<file path="src/rtl/ps2_adb_kbd_pkg.sv">
// Shared definitions for the PS/2 -> ADB keyboard stage.
//   kbd_state_t  : prefix decoder states
//   ADB_NOKEY    : keymap entry meaning "no ADB key"; events mapping here are dropped
//   ADB_CAPS     : ADB Caps Lock keycode
//   PS2_*        : set-2 prefix bytes
//   PS2_IGNORED  : keyboard response bytes that are not key events
package ps2_adb_kbd_pkg;

  typedef enum logic [2:0] {
    ST_IDLE,
    ST_EXT,
    ST_BRK,
    ST_EXTBRK,
    ST_PAUSE
  } kbd_state_t;

  localparam logic [6:0] ADB_NOKEY = 7'h7F;
  localparam logic [6:0] ADB_CAPS  = 7'h39;

  localparam logic [7:0] PS2_EXT   = 8'hE0;
  localparam logic [7:0] PS2_BRK   = 8'hF0;
  localparam logic [7:0] PS2_PAUSE = 8'hE1;

  // Pause is E1 followed by 7 more bytes; the counter starts at 6 and the byte seen at 0 ends it.
  localparam logic [2:0] PAUSE_SKIP = 3'd6;

  localparam logic [5:0][7:0] PS2_IGNORED = {8'hFA, 8'hAA, 8'hEE, 8'hFE, 8'h00, 8'hFF};

  function automatic logic isIgnored(input logic [7:0] b);
    for (int unsigned i = 0; i < 6; i++) begin
      if (b == PS2_IGNORED[i]) return 1'b1;
    end
    return 1'b0;
  endfunction

endpackage

</file>
<file path="src/rtl/ps2_adb_kbd_if.sv">
// Byte-in / key-out handshake of the PS/2 -> ADB keyboard stage.
//   ps2_data/ps2_strobe : deserialised scancode byte and its valid strobe
//   key_strobe/key_data : paced ADB key event pulse and {released, keycode[6:0]}
// master = the side feeding scancodes and consuming key events; slave = ps2_adb_kbd.
interface ps2_adb_kbd_if;
  logic [7:0] ps2_data;
  logic       ps2_strobe;
  logic       key_strobe;
  logic [7:0] key_data;

  modport master (output ps2_data, output ps2_strobe, input key_strobe, input key_data);
  modport slave  (input ps2_data, input ps2_strobe, output key_strobe, output key_data);
endinterface

</file>
<file path="src/rtl/ps2_adb_kbd_keymap.sv">
// PS/2 set-2 -> ADB keycode ROM, 512 x 7, registered output.
//   clk, clk_en : clock and enable (lookup registers only on clk_en)
//   addr[8]     : E0-extended flag, addr[7:0] scancode byte
//   code        : ADB keycode, ADB_NOKEY for unmapped entries (includes E0 12 / E0 59 fake shifts)
module ps2_adb_keymap
  import ps2_adb_kbd_pkg::*;
(
  input  logic       clk,
  input  logic       clk_en,
  input  logic [8:0] addr,
  output logic [6:0] code
);

  function automatic logic [6:0] lookup(input logic [8:0] a);
    case (a)
      9'h01C: return 7'h00; 9'h01B: return 7'h01; 9'h023: return 7'h02; 9'h02B: return 7'h03;
      9'h033: return 7'h04; 9'h034: return 7'h05; 9'h01A: return 7'h06; 9'h022: return 7'h07;
      9'h021: return 7'h08; 9'h02A: return 7'h09; 9'h032: return 7'h0B; 9'h015: return 7'h0C;
      9'h01D: return 7'h0D; 9'h024: return 7'h0E; 9'h02D: return 7'h0F; 9'h035: return 7'h10;
      9'h02C: return 7'h11; 9'h016: return 7'h12; 9'h01E: return 7'h13; 9'h026: return 7'h14;
      9'h025: return 7'h15; 9'h036: return 7'h16; 9'h02E: return 7'h17; 9'h055: return 7'h18;
      9'h046: return 7'h19; 9'h03D: return 7'h1A; 9'h04E: return 7'h1B; 9'h03E: return 7'h1C;
      9'h045: return 7'h1D; 9'h05B: return 7'h1E; 9'h044: return 7'h1F; 9'h03C: return 7'h20;
      9'h054: return 7'h21; 9'h043: return 7'h22; 9'h04D: return 7'h23; 9'h05A: return 7'h24;
      9'h04B: return 7'h25; 9'h03B: return 7'h26; 9'h052: return 7'h27; 9'h042: return 7'h28;
      9'h04C: return 7'h29; 9'h05D: return 7'h2A; 9'h041: return 7'h2B; 9'h04A: return 7'h2C;
      9'h031: return 7'h2D; 9'h03A: return 7'h2E; 9'h049: return 7'h2F; 9'h00D: return 7'h30;
      9'h029: return 7'h31; 9'h00E: return 7'h32; 9'h066: return 7'h33; 9'h076: return 7'h35;
      9'h014: return 7'h36; 9'h012: return 7'h38; 9'h058: return 7'h39; 9'h011: return 7'h3A;
      9'h059: return 7'h7B; 9'h077: return 7'h47; 9'h07C: return 7'h43; 9'h079: return 7'h45;
      9'h07B: return 7'h4E; 9'h071: return 7'h41; 9'h070: return 7'h52; 9'h069: return 7'h53;
      9'h072: return 7'h54; 9'h07A: return 7'h55; 9'h06B: return 7'h56; 9'h073: return 7'h57;
      9'h074: return 7'h58; 9'h06C: return 7'h59; 9'h075: return 7'h5B; 9'h07D: return 7'h5C;
      9'h005: return 7'h7A; 9'h006: return 7'h78; 9'h004: return 7'h63; 9'h00C: return 7'h76;
      9'h003: return 7'h60; 9'h00B: return 7'h61; 9'h083: return 7'h62; 9'h00A: return 7'h64;
      9'h001: return 7'h65; 9'h009: return 7'h6D; 9'h078: return 7'h67; 9'h007: return 7'h6F;
      // E0-extended keys
      9'h175: return 7'h3E; 9'h172: return 7'h3D; 9'h16B: return 7'h3B; 9'h174: return 7'h3C;
      9'h114: return 7'h7D; 9'h111: return 7'h7C; 9'h11F: return 7'h37; 9'h127: return 7'h37;
      9'h170: return 7'h72; 9'h16C: return 7'h73; 9'h17D: return 7'h74; 9'h171: return 7'h75;
      9'h169: return 7'h77; 9'h17A: return 7'h79; 9'h14A: return 7'h4B; 9'h15A: return 7'h4C;
      default: return ADB_NOKEY;
    endcase
  endfunction

  always_ff @(posedge clk) begin
    if (clk_en) code <= lookup(addr);
  end

endmodule

</file>
<file path="src/rtl/ps2_adb_kbd.sv">
// PS/2 set-2 keyboard front end for the ADB block: prefix decoding (E0/F0/E1),
// keymap translation, Caps Lock handling, event queue and output pacing.
//   clk, reset  : system clock, synchronous active-high reset
//   clk_en      : all state advances only when high
//   bus         : ps2_adb_kbd_if.slave (ps2_data/ps2_strobe in, key_strobe/key_data out)
//   caps_locked : Caps Lock state
//   q_overflow  : sticky, an event was dropped on a full queue
// Parameters: QDEPTH (queue entries, power of 2, >=2), GAP_CYCLES (min clk_en cycles between pulses, >=1).
// Build option: ADB_KBD_CAPS_TOGGLE_EN makes Caps Lock an ADB locking key (make toggles, break dropped);
// without it Caps Lock passes through and caps_locked tracks the physical key.
module ps2_adb_kbd
  import ps2_adb_kbd_pkg::*;
#(
  parameter int unsigned QDEPTH     = 4,
  parameter int unsigned GAP_CYCLES = 16
) (
  input  logic        clk,
  input  logic        reset,
  input  logic        clk_en,
  ps2_adb_kbd_if.slave bus,
  output logic        caps_locked,
  output logic        q_overflow
);

  localparam int unsigned AW = $clog2(QDEPTH);
  localparam int unsigned GW = $clog2(GAP_CYCLES + 1);
  localparam logic [GW-1:0] GAP_LOAD = GW'(GAP_CYCLES - 1);

  // ---------------- prefix FSM ----------------
  kbd_state_t state, stateNext;
  logic [2:0] pauseCnt, pauseCntNext;
  logic       emit, emitExt, emitBrk;
  logic [7:0] psData;

  assign psData = bus.ps2_data;

  always_ff @(posedge clk) begin
    if (reset) begin
      state    <= ST_IDLE;
      pauseCnt <= '0;
    end else begin
      state    <= stateNext;
      pauseCnt <= pauseCntNext;
    end
  end

  always_comb begin
    stateNext    = state;
    pauseCntNext = pauseCnt;
    emit         = 1'b0;
    emitExt      = (state == ST_EXT) || (state == ST_EXTBRK);
    emitBrk      = (state == ST_BRK) || (state == ST_EXTBRK);
    if (clk_en && bus.ps2_strobe) begin
      case (state)
        ST_IDLE: begin
          if (psData == PS2_EXT)        stateNext = ST_EXT;
          else if (psData == PS2_BRK)   stateNext = ST_BRK;
          else if (psData == PS2_PAUSE) begin
            stateNext    = ST_PAUSE;
            pauseCntNext = PAUSE_SKIP;
          end else if (!isIgnored(psData)) emit = 1'b1;
        end
        ST_EXT: begin
          if (psData == PS2_BRK)      stateNext = ST_EXTBRK;
          else if (psData != PS2_EXT) begin
            emit      = 1'b1;
            stateNext = ST_IDLE;
          end
        end
        ST_BRK, ST_EXTBRK: begin
          emit      = 1'b1;
          stateNext = ST_IDLE;
        end
        ST_PAUSE: begin
          if (pauseCnt == '0) stateNext = ST_IDLE;
          else                pauseCntNext = pauseCnt - 3'd1;
        end
        default: stateNext = ST_IDLE;
      endcase
    end
  end

  // ---------------- translation ----------------
  // The ROM registers the lookup on the emit cycle; lkValid/lkBrk travel alongside it.
  logic [6:0] romCode;
  logic       lkValid, lkBrk;

  ps2_adb_keymap keymap (
    .clk    (clk),
    .clk_en (clk_en),
    .addr   ({emitExt, psData}),
    .code   (romCode)
  );

  always_ff @(posedge clk) begin
    if (reset) begin
      lkValid <= 1'b0;
      lkBrk   <= 1'b0;
    end else if (clk_en) begin
      lkValid <= emit;
      lkBrk   <= emitBrk;
    end
  end

  // ---------------- caps handling / enqueue request ----------------
  logic       enq, capsNext;
  logic [7:0] enqData;
  logic       isCaps;

  assign isCaps = (romCode == ADB_CAPS);

`ifdef ADB_KBD_CAPS_TOGGLE_EN
  logic capsHeld, heldNext;

  always_ff @(posedge clk) begin
    if (reset)       capsHeld <= 1'b0;
    else if (clk_en) capsHeld <= heldNext;
  end

  always_comb begin
    enq      = 1'b0;
    enqData  = {lkBrk, romCode};
    capsNext = caps_locked;
    heldNext = capsHeld;
    if (lkValid && romCode != ADB_NOKEY) begin
      if (!isCaps) begin
        enq = 1'b1;
      end else if (lkBrk) begin
        heldNext = 1'b0;
      end else if (!capsHeld) begin
        // Only the first make of a hold toggles; the emitted up/down bit is the old latch value.
        heldNext = 1'b1;
        capsNext = ~caps_locked;
        enq      = 1'b1;
        enqData  = {caps_locked, ADB_CAPS};
      end
    end
  end
`else
  always_comb begin
    enq      = 1'b0;
    enqData  = {lkBrk, romCode};
    capsNext = caps_locked;
    if (lkValid && romCode != ADB_NOKEY) begin
      enq = 1'b1;
      if (isCaps) capsNext = ~lkBrk;
    end
  end
`endif

  // ---------------- queue and pacer ----------------
  logic [7:0]    mem [QDEPTH];
  logic [AW:0]   wrPtr, rdPtr;
  logic [GW-1:0] gapCnt;
  logic          empty, full, doPop, doPush;
  logic          keyStrobe;
  logic [7:0]    keyData;

  assign empty  = (wrPtr == rdPtr);
  assign full   = (wrPtr[AW] != rdPtr[AW]) && (wrPtr[AW-1:0] == rdPtr[AW-1:0]);
  assign doPop  = clk_en && !empty && (gapCnt == '0);
  // A pop in the same cycle frees a slot, so a full queue still accepts the new event.
  assign doPush = clk_en && enq && (!full || doPop);

  always_ff @(posedge clk) begin
    if (!reset && doPush) mem[wrPtr[AW-1:0]] <= enqData;
  end

  always_ff @(posedge clk) begin
    if (reset) begin
      wrPtr       <= '0;
      rdPtr       <= '0;
      gapCnt      <= '0;
      keyStrobe   <= 1'b0;
      keyData     <= '1;
      caps_locked <= 1'b0;
      q_overflow  <= 1'b0;
    end else begin
      keyStrobe <= 1'b0;
      if (clk_en) begin
        caps_locked <= capsNext;
        if (doPop) begin
          keyStrobe <= 1'b1;
          keyData   <= mem[rdPtr[AW-1:0]];
          rdPtr     <= rdPtr + 1'b1;
          gapCnt    <= GAP_LOAD;
        end else if (gapCnt != '0) begin
          gapCnt <= gapCnt - 1'b1;
        end
        if (doPush)   wrPtr      <= wrPtr + 1'b1;
        else if (enq) q_overflow <= 1'b1;
      end
    end
  end

  assign bus.key_strobe = keyStrobe;
  assign bus.key_data   = keyData;

endmodule
</file>
<file path="src/flat_wrapper.sv">
// flat-port wrapper written by rule: the top's interface ports become plain ports
module ps2_adb_kbd_flat import ps2_adb_kbd_pkg::*;
#(
  parameter int unsigned QDEPTH     = 4,
  parameter int unsigned GAP_CYCLES = 16
)
  (clk, reset, clk_en, caps_locked, q_overflow, bus_ps2_data, bus_ps2_strobe, bus_key_strobe, bus_key_data);
  ps2_adb_kbd_if bus_i ();
  input  logic clk;
  input  logic reset;
  input  logic clk_en;
  output logic caps_locked;
  output logic q_overflow;
  input wire logic [$bits(bus_i.ps2_data)-1:0] bus_ps2_data;
  input wire logic [$bits(bus_i.ps2_strobe)-1:0] bus_ps2_strobe;
  output wire logic [$bits(bus_i.key_strobe)-1:0] bus_key_strobe;
  output wire logic [$bits(bus_i.key_data)-1:0] bus_key_data;
  assign bus_i.ps2_data = bus_ps2_data;
  assign bus_i.ps2_strobe = bus_ps2_strobe;
  assign bus_key_strobe = bus_i.key_strobe;
  assign bus_key_data = bus_i.key_data;
  ps2_adb_kbd #(.QDEPTH(QDEPTH), .GAP_CYCLES(GAP_CYCLES)) u_core (.clk(clk), .reset(reset), .clk_en(clk_en), .bus(bus_i), .caps_locked(caps_locked), .q_overflow(q_overflow));
endmodule
</file>
<file path="config.mk">
export PLATFORM = asap7
export DESIGN_NAME = ps2_adb_kbd_flat
export DESIGN_NICKNAME = d
export VERILOG_FILES = /design/src/rtl/ps2_adb_kbd_pkg.sv /design/src/rtl/ps2_adb_kbd_if.sv /design/src/rtl/ps2_adb_kbd_keymap.sv /design/src/rtl/ps2_adb_kbd.sv /design/src/flat_wrapper.sv
export SDC_FILE = /design/constraint.sdc
export NUM_CORES = 1
export LEC_CHECK = 0
export BUFFER_PORTS_ARGS = -buffer_cell BUFx2_ASAP7_75t_R
export CORE_UTILIZATION = 43
export CORNER = BC
export CTS_BUF_LIST = BUFx8_ASAP7_75t_R
export CTS_CLUSTER_SIZE = 20
export DETAILED_ROUTE_END_ITERATION = 7
export PLACE_DENSITY_LB_ADDON = 0.3
export SLEW_MARGIN = 20
export SYNTH_ARGS = -nofsm -noshare
export SYNTH_HDL_FRONTEND = slang
export SYNTH_HIERARCHICAL = 1
export SYNTH_MINIMUM_KEEP_SIZE = 0
export SYNTH_SLANG_ARGS = --single-unit
</file>
<file path="constraint.sdc">
# times in ps, capacitances in fF
create_clock -name clk -period 300 [get_ports clk]
set_clock_uncertainty 10 [all_clocks]
set_input_delay 30 -clock clk [delete_from_list [all_inputs] [get_ports clk]]
set_output_delay 30 -clock clk [all_outputs]
set_load 2 [all_outputs]
</file>
==> results of run 1 <==
[placed cells by master (no fill, tap or decap), types with 15 or more instances in the layout]
master and n:
AND3x1 28, AO21x1 24, AO32x1 15, OR2x2 16
BUFx2 22, OR4x1 19, NAND2x1 78, OR3x1 29
OA21x2 59, INVx1 60, AND2x2 24, AO221x1 15
OA211x2 31, DFFHQNx1 69, BUFx3 32, AND4x1 27
[critical path, stage by stage, from the launching register on]
cell	delay (ps)
DFFHQNx1	39
INVx1	14
NOR2x2	17
INVx2	18
AND5x1	32
BUFx3	25
AO32x1	25
OR2x2	19
NOR3x1	13
AND4x2	36
OA31x2	26
[metrics by stage]
step                      hold WS, ps  utilization [%]  power, mW
final                            12.7             45.9       1.09
after global routing             13.4             45.9       1.12
after CTS                        11.1             45.9       1.09
after floorplan                  25.1                -      0.772
after global placement           34.9             44.7      0.793
after detailed placement         35.0             44.7      0.796
[where the power goes]
part | switching, mW | total [mW] | internal (mW)
registers | 0.0367 | 0.458 | 0.421
logic | 0.164 | 0.330 | 0.166
clock network | 0.139 | 0.300 | 0.161
total | 0.339 | 1.09 | 0.748
[routing by layer]
metal	vias to the layer above	track usage, %	share of wire [%]
M1	2451	-	-
M2	3319	19.0	35
M3	504	17.4	49
M4	51	2.80	13
M5	0	2.33	3.0
M6	0	0	0
M7	-	0	0
[area by class of cell]
type	count	area [sq um]	share of cell area [%]
clock inverter	6	0.467	0.556
tap	100	2.92	3.47
sequential	69	20.1	24.0
clock buffer	10	1.75	2.08
timing repair buffer	56	4.69	5.59
multi-input combinational	474	50.9	60.7
inverter	66	3.06	3.65
[kinds of logic (layout without fill, tap and decap cells)]
| family | count (synthesis) | count (layout) | synth area share (%) |
|---|---|---|---|
| flip-flops | 69 | 69 | 25.2 |
| AND/OR/NAND/NOR | 279 | 279 | 34.0 |
| AO/OA/AOI/OAI | 187 | 187 | 28.2 |
| XOR/XNOR | 8 | 8 | 1.63 |
| buffers and inverters | 122 | 138 | 10.9 |
[worst min path at each step]
| stage | from | endpoint | slack (ps) | depth (start not counted) |
|---|---|---|---|---|
| detailed placement | u_core/mem[3][2] | u_core/mem[3][2] | 35 | 2 |
| finish | reset | u_core/gapCnt[1] | 13 | 2 |
| global placement | u_core/mem[2][7] | u_core/mem[2][7] | 35 | 2 |
| CTS | reset | u_core/gapCnt[1] | 11 | 2 |
| global route | reset | u_core/gapCnt[2] | 13 | 2 |
| floorplan | clk_en | u_core/keymap/code[1] | 25 | 1 |
[state kept, by name, summed over array words and instances (netlist names), 3 cells and up]
register and cells:
u_core/rdPtr 3, u_core/state 3, u_core/wrPtr 3, u_core/bus.key_data 8
u_core/pauseCnt 3, u_core/gapCnt 5, u_core/mem 32, u_core/keymap/code 7
==> run_results.csv, run 1 <==
group,metric,value,unit
run_status,status,"complete, no violations",
cts,cts_buffer_depth,2,
placement,placed_area,81.7,sq um
detailed_routing,first_pass_iters,4,
cts,insertion_delay,40,ps
placement,port_buffers,22,
layout,drive_above_1_share,36.0,%
cts,clkTransAtPathRegs,12,ps
worst_setup_path,setup.worst_path.class,"flop to flop",
synth,synth_area,79.7,sq um
placement,dpl.cell_count,765,
worst_setup_path,cp.required,322,ps
synth,synthFlopType,"DFFHQNx1",
worst_setup_path,cp-endpoint,"u_core/keymap/code[2]",
placement,gp_congestion,0.615,
cts,cts_tree,"done",
detailed_routing,wl_per_cell,2.23,um
placement,pre_cts_slack,12.6,ps
floorplanning,pin_count,23,
detailed_routing,drc,0,
floorplanning,fp.dieArea,244,sq um
grt,grt_max_degree,35,
synth,synth_cell_types,48,
synth,synth_top_area_share,25.2,%
timing,tightest_slew,85.9,ps
cts,hold_buffers,0,
pwr,leakage,58.7,nW
min_path,hold_path_class,"input port to flop",
cts,clock_sinks,69,
synth,synth_top_cells_by_count,"NAND2x1 (78), DFFHQNx1 (69), INVx1 (60)",
detailed_routing,wl_m3,848,um
synth,syn_nets,677,
worst_setup_path,cp.arrival,308,ps
grt,grt_pass1_vias,5772,
layout,syn_to_final_growth,5.31,%
cts,cts_resized,0,
timing,fmax,3500,MHz
grt,grt_usage,8.56,%
worst_setup_path,r2r_slack,14,ps
floorplanning,die_w,15.6,um
layout,num-nets-final,688,
floorplanning,die_h,15.6,um
detailed_routing,postRouteAntennaNets,0,
synth,synth_warnings,34,
detailed_routing,wl,1740,um
timing,fin_crit_sh,95.4,%
synth,netlist_top_cells_area,"DFFHQNx1 (25%), NAND2x1 (8.6%), OA21x2 (7.6%)",
worst_setup_path,crit_start,"u_core/state[2]",
worst_setup_path,endpoint_kind,"flop",
cts,postCtsSetupBuffers,0,
cts,htree_levels,3,
worst_setup_path,r2r-start,"u_core/state[2]",
synth,syn_area_per_cell,0.120,sq um
job,maxCapViolations,0,
cts,cts_made_buffers,9,
detailed_routing,drt_iter0_markers,290,
layout,design_area,83.9,sq um
timing,relSlewSlack,73.2,%
floorplanning,start_util,43.6,%
timing,timing.final.crit_period,286,ps
detailed_routing,vias,6325,
layout,insertedDiodeCount,0,
timing,finalHoldViolCount,0,
timing,setup_viol,0,
pwr,p_per_area,13000,nW/um^2
grt,grt_first_pass_wirelength,2790,um
synth,yosysSeqAreaShare,25.2,%
detailed_routing,viasPerCell,8.10,
grt,overflow,0,
floorplanning,rows,50,
synth,async_flop_share,0,%
pwr,ir_worst_vdd,0.00407,V
detailed_routing,wl_m4,222,um
synth,yosysMostFrequentCell,"NAND2x1",
worst_setup_path,cp_max_fo,11,
synth,netlist_instances,665,
timing,fin_tns_setup,0,ps
detailed_routing,drt-m2-wl,614,um
timing,rsz0062_at_grt,"no",
synth,yosysTopAreaCell,"DFFHQNx1",
synth,synth_seq_cells,69,
worst_setup_path,startpoint_type,"flop",
layout,stdcell_count,781,
timing,slew_violations,0,
placement,hpwl,1280,um
floorplanning,core,183,sq um
timing,fin_ws,13.9,ps
worst_setup_path,reg2reg_depth,10,
layout,n_fill_cell,938,
cts,clockRootBuffer,"BUFx8",
worst_setup_path,r2r_end,"u_core/keymap/code[2]",
No activity file was read; power rests on OpenSTA's default activity.
==> inputs of run 2 (changes only) <==
PLACE_DENSITY_LB_ADDON = 0.08   (was 0.3)
REMOVE_ABC_BUFFERS = 1   (was unset)
==> run 2 against run 1 <==
Combinational power is essentially flat. Total power is essentially flat. Cell count grew 0.77%. Sequential cell count is the same. Critical path depth shrank 1. Worst setup slack lost 2.8 ps. Die area is the same. First-iteration DRC count shrank 3.4%. Fmax shrank 0.95%. Critical path type unchanged. Largest cell class unchanged.
==> run_results.csv, run 2 (synthesized netlist as in run 1, its figures left out) <==
group,metric,value,unit
run_status,status,"complete, no violations",
min_path,holdCritStartpoint,"reset",
job,maxCapViolations,0,
layout,num-nets-final,694,
worst_setup_path,endpoint_kind,"flop",
detailed_routing,drt-m2-wl,701,um
floorplanning,die_w,15.6,um
detailed_routing,vias,6432,
timing,tightest_slew,79.7,ps
layout,largest_reg_flops,32,
cts,hold_buffers,0,
grt,overflow,0,
layout,register_area,20.1,sq um
cts,cts_tree,"done",
grt,grt_usage,9.19,%
layout,drive_above_1_share,36.4,%
timing,relSlewSlack,75.1,%
detailed_routing,first_pass_iters,4,
layout,multiInputGateArea,50.9,sq um
cts,cts_buffer_depth,2,
floorplanning,rows,50,
cts,htree_levels,3,
detailed_routing,wl_m4,186,um
layout,layout_commonest_cell,"NAND2x1",
cts,clockRootBuffer,"BUFx8",
pwr,p_total,1.09,mW
grt,grt_pass1_vias,5706,
timing,setup_viol,0,
timing,fin_tns_setup,0,ps
cts,cts_made_buffers,9,
floorplanning,fp.dieArea,244,sq um
grt,grtUsagem4,2.08,%
placement,dpl.cell_count,771,
placement,hpwl,1350,um
floorplanning,start_util,43.6,%
detailed_routing,drc,0,
min_path,hold_path_class,"input port to flop",
timing,rsz0062_at_grt,"no",
layout,post-route-util,46.0,%
layout,final_cell_mix,"NAND2x1 (78), DFFHQNx1 (69), INVx1 (60)",
cts,postCtsSetupBuffers,0,
timing,fin_crit_sh,96.3,%
layout,insertedDiodeCount,0,
placement,gp_congestion,0.625,
worst_setup_path,cp_max_fo,14,
placement,pre_cts_slack,12.2,ps
detailed_routing,viasPerCell,8.17,
timing,fmax,3460,MHz
worst_setup_path,cp.required,322,ps
pwr,ir_worst_vdd,0.00359,V
layout,n_fill_cell,985,
worst_setup_path,r2r-start,"u_core/state[2]",
timing,slew_violations,0,
worst_setup_path,startpoint_type,"flop",
cts,clock_sinks,69,
min_path,hold_depth,2,
grt,use_m3,18.2,%
worst_setup_path,cp.arrival,311,ps
min_path,hold_end,"u_core/state[1]",
cts,clkTransAtPathRegs,12,ps
detailed_routing,wl_per_cell,2.37,um
placement,port_buffers,22,
grt,grt_busiest_layer,"M2",
layout,stdcell_count,787,
detailed_routing,wl_m3,900,um
worst_setup_path,setup.worst_path.class,"flop to flop",
worst_setup_path,reg2reg_depth,9,
timing,timing.final.crit_period,289,ps
cts,cts_resized,0,
grt,grt_first_pass_wirelength,2910,um
detailed_routing,wl,1870,um
pwr,p_per_area,12900,nW/um^2
grt,gr-usage-m2,21.1,%
layout,syn_to_final_growth,5.71,%
detailed_routing,drt_iter0_markers,280,
floorplanning,core,183,sq um
floorplanning,die_h,15.6,um
worst_setup_path,r2r_end,"u_core/keymap/code[0]",
worst_setup_path,r2r_slack,11,ps
floorplanning,pin_count,23,
timing,finalHoldViolCount,0,
cts,insertion_delay,40,ps
timing,fin_ws,11.2,ps
pwr,leakage,59.1,nW
detailed_routing,postRouteAntennaNets,0,
grt,grt_max_degree,35,
run 2: critical path: stages (launching register included):
cell and delay [ps]:
DFFHQNx1 38, INVx1 13, NOR2x1 16, BUFx3 27, AND5x1 35, AOI22x1 18
AND5x1 33, AND5x2 25, AND4x2 34, OA31x2 26
run 2: area by class of cell:
cell class	count	share of cell area (%)
well taps	100	3.46
clock inverters	6	0.537
flip-flops and latches	69	23.9
clock buffers	10	2.08
multi-input cells	474	60.4
inverters	66	3.62
repair buffers	62	6.06
run 2: through the flow:
step           hold WS (ps)  area, sq um
2_1_floorplan          14.7         74.0
3_3_place_gp           34.9         82.0
3_5_place_dp           34.9         82.0
4_1_cts                12.6         84.2
5_1_grt                12.6         84.2
6_report               12.4         84.2
run 2: worst max path at each step:
stage	start	to	cells after the start
floorplan	u_core/state[2]	u_core/keymap/code[0]	9
global placement	u_core/state[2]	u_core/keymap/code[2]	9
detailed placement	u_core/state[2]	u_core/keymap/code[0]	9
CTS	u_core/state[2]	u_core/keymap/code[0]	9
global route	u_core/state[2]	u_core/keymap/code[0]	9
finish	u_core/state[2]	u_core/keymap/code[0]	9
run 2: layer usage:
metal | part of all wire, % | vias to the layer above
M4 | 10 | 81
M6 | 0 | 0
M5 | 4.1 | 0
M2 | 38 | 3431
M1 | - | 2463
M7 | 0 | -
M3 | 48 | 457
run 2: power by group:
| group | internal (mW) | switching (mW) | leakage, nW | total [mW] |
|---|---|---|---|---|
| sequential | 0.421 | 0.0365 | 9.99 | 0.458 |
| combinational | 0.166 | 0.163 | 47.3 | 0.330 |
| clock | 0.160 | 0.139 | 1.83 | 0.300 |
| total | 0.748 | 0.339 | 59.1 | 1.09 |
==> inputs of run 3 (changes only) <==
CORE_ASPECT_RATIO = 1.2   (was unset)
==> run 3 against run 2 <==
Global-route usage down 0.12 points. Total power decreased by 0.33%. Sequential cell count unchanged. Cell area hardly changed. Die area is essentially flat. Largest cell class unchanged.
==> run_results.csv, run 3 (synthesized netlist as in run 1, its figures left out) <==
group,metric,value,unit
run_status,status,"complete, no violations",
timing,fin_ws,12.0,ps
grt,grt_max_degree,35,
worst_setup_path,worstSetupPathDepth,9,
floorplanning,fp.dieArea,244,sq um
pwr,p_per_area,12900,nW/um^2
cts,clockRootBuffer,"BUFx8",
worst_setup_path,setup.worst_path.class,"flop to flop",
worst_setup_path,r2r_slack,12,ps
layout,layout_commonest_cell,"NAND2x1",
worst_setup_path,cp_cell_sequence,"INVx1 -> NOR2x1 -> INVx1 -> AND5x1 -> AO32x1 -> OR5x1 -> OR5x1 -> OR5x1 -> OA22x2",
worst_setup_path,cp_max_fo,10,
detailed_routing,vias,6378,
detailed_routing,wl_per_cell,2.30,um
worst_setup_path,cp.arrival,314,ps
cts,hold_buffers,0,
placement,gp_congestion,0.585,
cts,cts_made_buffers,9,
placement,pre_cts_slack,10.6,ps
worst_setup_path,startpoint_type,"flop",
timing,relSlewSlack,75.5,%
cts,htree_levels,3,
worst_setup_path,slowest_delay,39,ps
detailed_routing,wl,1820,um
floorplanning,start_util,44.2,%
detailed_routing,first_pass_iters,4,
worst_setup_path,crit_slowest_cell,"DFFHQNx1",
pwr,p_total,1.08,mW
worst_setup_path,endpoint_kind,"flop",
timing,rsz0062_at_grt,"no",
timing,slew_violations,0,
grt,grt_pass1_vias,5628,
layout,register_area,20.1,sq um
worst_setup_path,cp.required,326,ps
floorplanning,core,180,sq um
grt,grt_first_pass_wirelength,2880,um
timing,fmax,3470,MHz
detailed_routing,postRouteAntennaNets,0,
worst_setup_path,r2r-start,"u_core/state[2]",
cts,clkTransAtPathRegs,13,ps
cts,clock_sinks,69,
worst_setup_path,cp-endpoint,"u_core/keymap/code[5]",
floorplanning,rows,54,
cts,cts_resized,0,
floorplanning,die_h,16.9,um
layout,drive_above_1_share,36.1,%
worst_setup_path,crit_start,"u_core/state[2]",
grt,overflow,0,
layout,n_fill_cell,959,
pwr,leakage,58.9,nW
timing,setup_viol,0,
layout,design_area,84.3,sq um
cts,postCtsSetupBuffers,0,
floorplanning,die_w,14.4,um
pwr,ir_worst_vdd,0.00372,V
cts,insertion_delay,41,ps
layout,num-nets-final,691,
layout,largest_reg_flops,32,
detailed_routing,drt_iter0_markers,195,
job,maxCapViolations,0,
detailed_routing,viasPerCell,8.05,
floorplanning,pin_count,23,
timing,fin_crit_sh,96.0,%
min_path,hold_path_class,"input port to flop",
detailed_routing,drc,0,
placement,placed_area,82.1,sq um
placement,hpwl,1360,um
grt,grt_usage,9.07,%
cts,cts_buffer_depth,2,
layout,post-route-util,46.7,%
worst_setup_path,cpLargestDelayFamily,"simple AND/OR/NAND/NOR gates",
timing,tightest_slew,78.4,ps
worst_setup_path,reg2reg_depth,9,
timing,timing.final.crit_period,288,ps
layout,syn_to_final_growth,5.74,%
worst_setup_path,crit_top_cell,"OR5x1",
layout,final_cell_mix,"NAND2x1 (78), DFFHQNx1 (69), INVx1 (60)",
layout,insertedDiodeCount,0,
worst_setup_path,path_buf_inv,2,
cts,cts_tree,"done",
worst_setup_path,r2r_end,"u_core/keymap/code[5]",
timing,finalHoldViolCount,0,
layout,multiInputGateArea,50.9,sq um
placement,port_buffers,22,
[run 3: cell types whose count changed in the layout (fill, tap and decap cells not counted)]
cell / delta
INVx2: +1
INVx4: +1
BUFx3: -4
INVx3: -2
BUFx6f: +1
[run 3: power by group]
part,total (mW),switching [mW],leakage [nW],internal (mW)
clock,0.297,0.137,1.83,0.160
combinational,0.329,0.163,47.1,0.166
sequential,0.458,0.0364,9.99,0.421
[run 3: layout make-up]
| class | instances | share of cell area, % |
|---|---|---|
| Multi-Input combinational cell | 474 | 60.3 |
| Inverter | 66 | 3.62 |
| Timing Repair Buffer | 59 | 5.81 |
| Clock inverter | 6 | 0.536 |
| Sequential cell | 69 | 23.9 |
| Tap cell | 108 | 3.74 |
| Clock buffer | 10 | 2.08 |
[run 3: metrics by stage]
step	instances	hold slack (ps)	TNS, ps
after global routing	792	14.0	0
after CTS	792	11.7	0
after floorplan	609	14.7	-478
after global placement	776	34.9	0
final	792	11.7	0
after detailed placement	776	34.9	0
[run 3: routing by layer]
| metal | GRT usage (%) | vias up | share of wire, % | wire length, um |
|---|---|---|---|---|
| M7 | 0 | - | 0 | 0 |
| M6 | 0 | 0 | 0 | 0 |
| M5 | 2.61 | 0 | 3.2 | 59 |
| M4 | 1.32 | 62 | 8.2 | 150 |
| M3 | 20.3 | 418 | 52 | 957 |
| M2 | 19.4 | 3441 | 36 | 657 |
| M1 | - | 2457 | - | - |
[run 3: how the worst min path moves through the flow]
| stage | cells past startpoint | slack (ps) | from | endpoint |
|---|---|---|---|---|
| after CTS | 2 | 12 | reset | u_core/gapCnt[1] |
| after global routing | 2 | 14 | reset | u_core/gapCnt[2] |
| after detailed placement | 2 | 35 | u_core/mem[2][2] | u_core/mem[2][2] |
| after global placement | 2 | 35 | u_core/mem[3][4] | u_core/mem[3][4] |
| final | 2 | 12 | reset | u_core/gapCnt[1] |
| after floorplan | 1 | 15 | reset | u_core/gapCnt[1] |
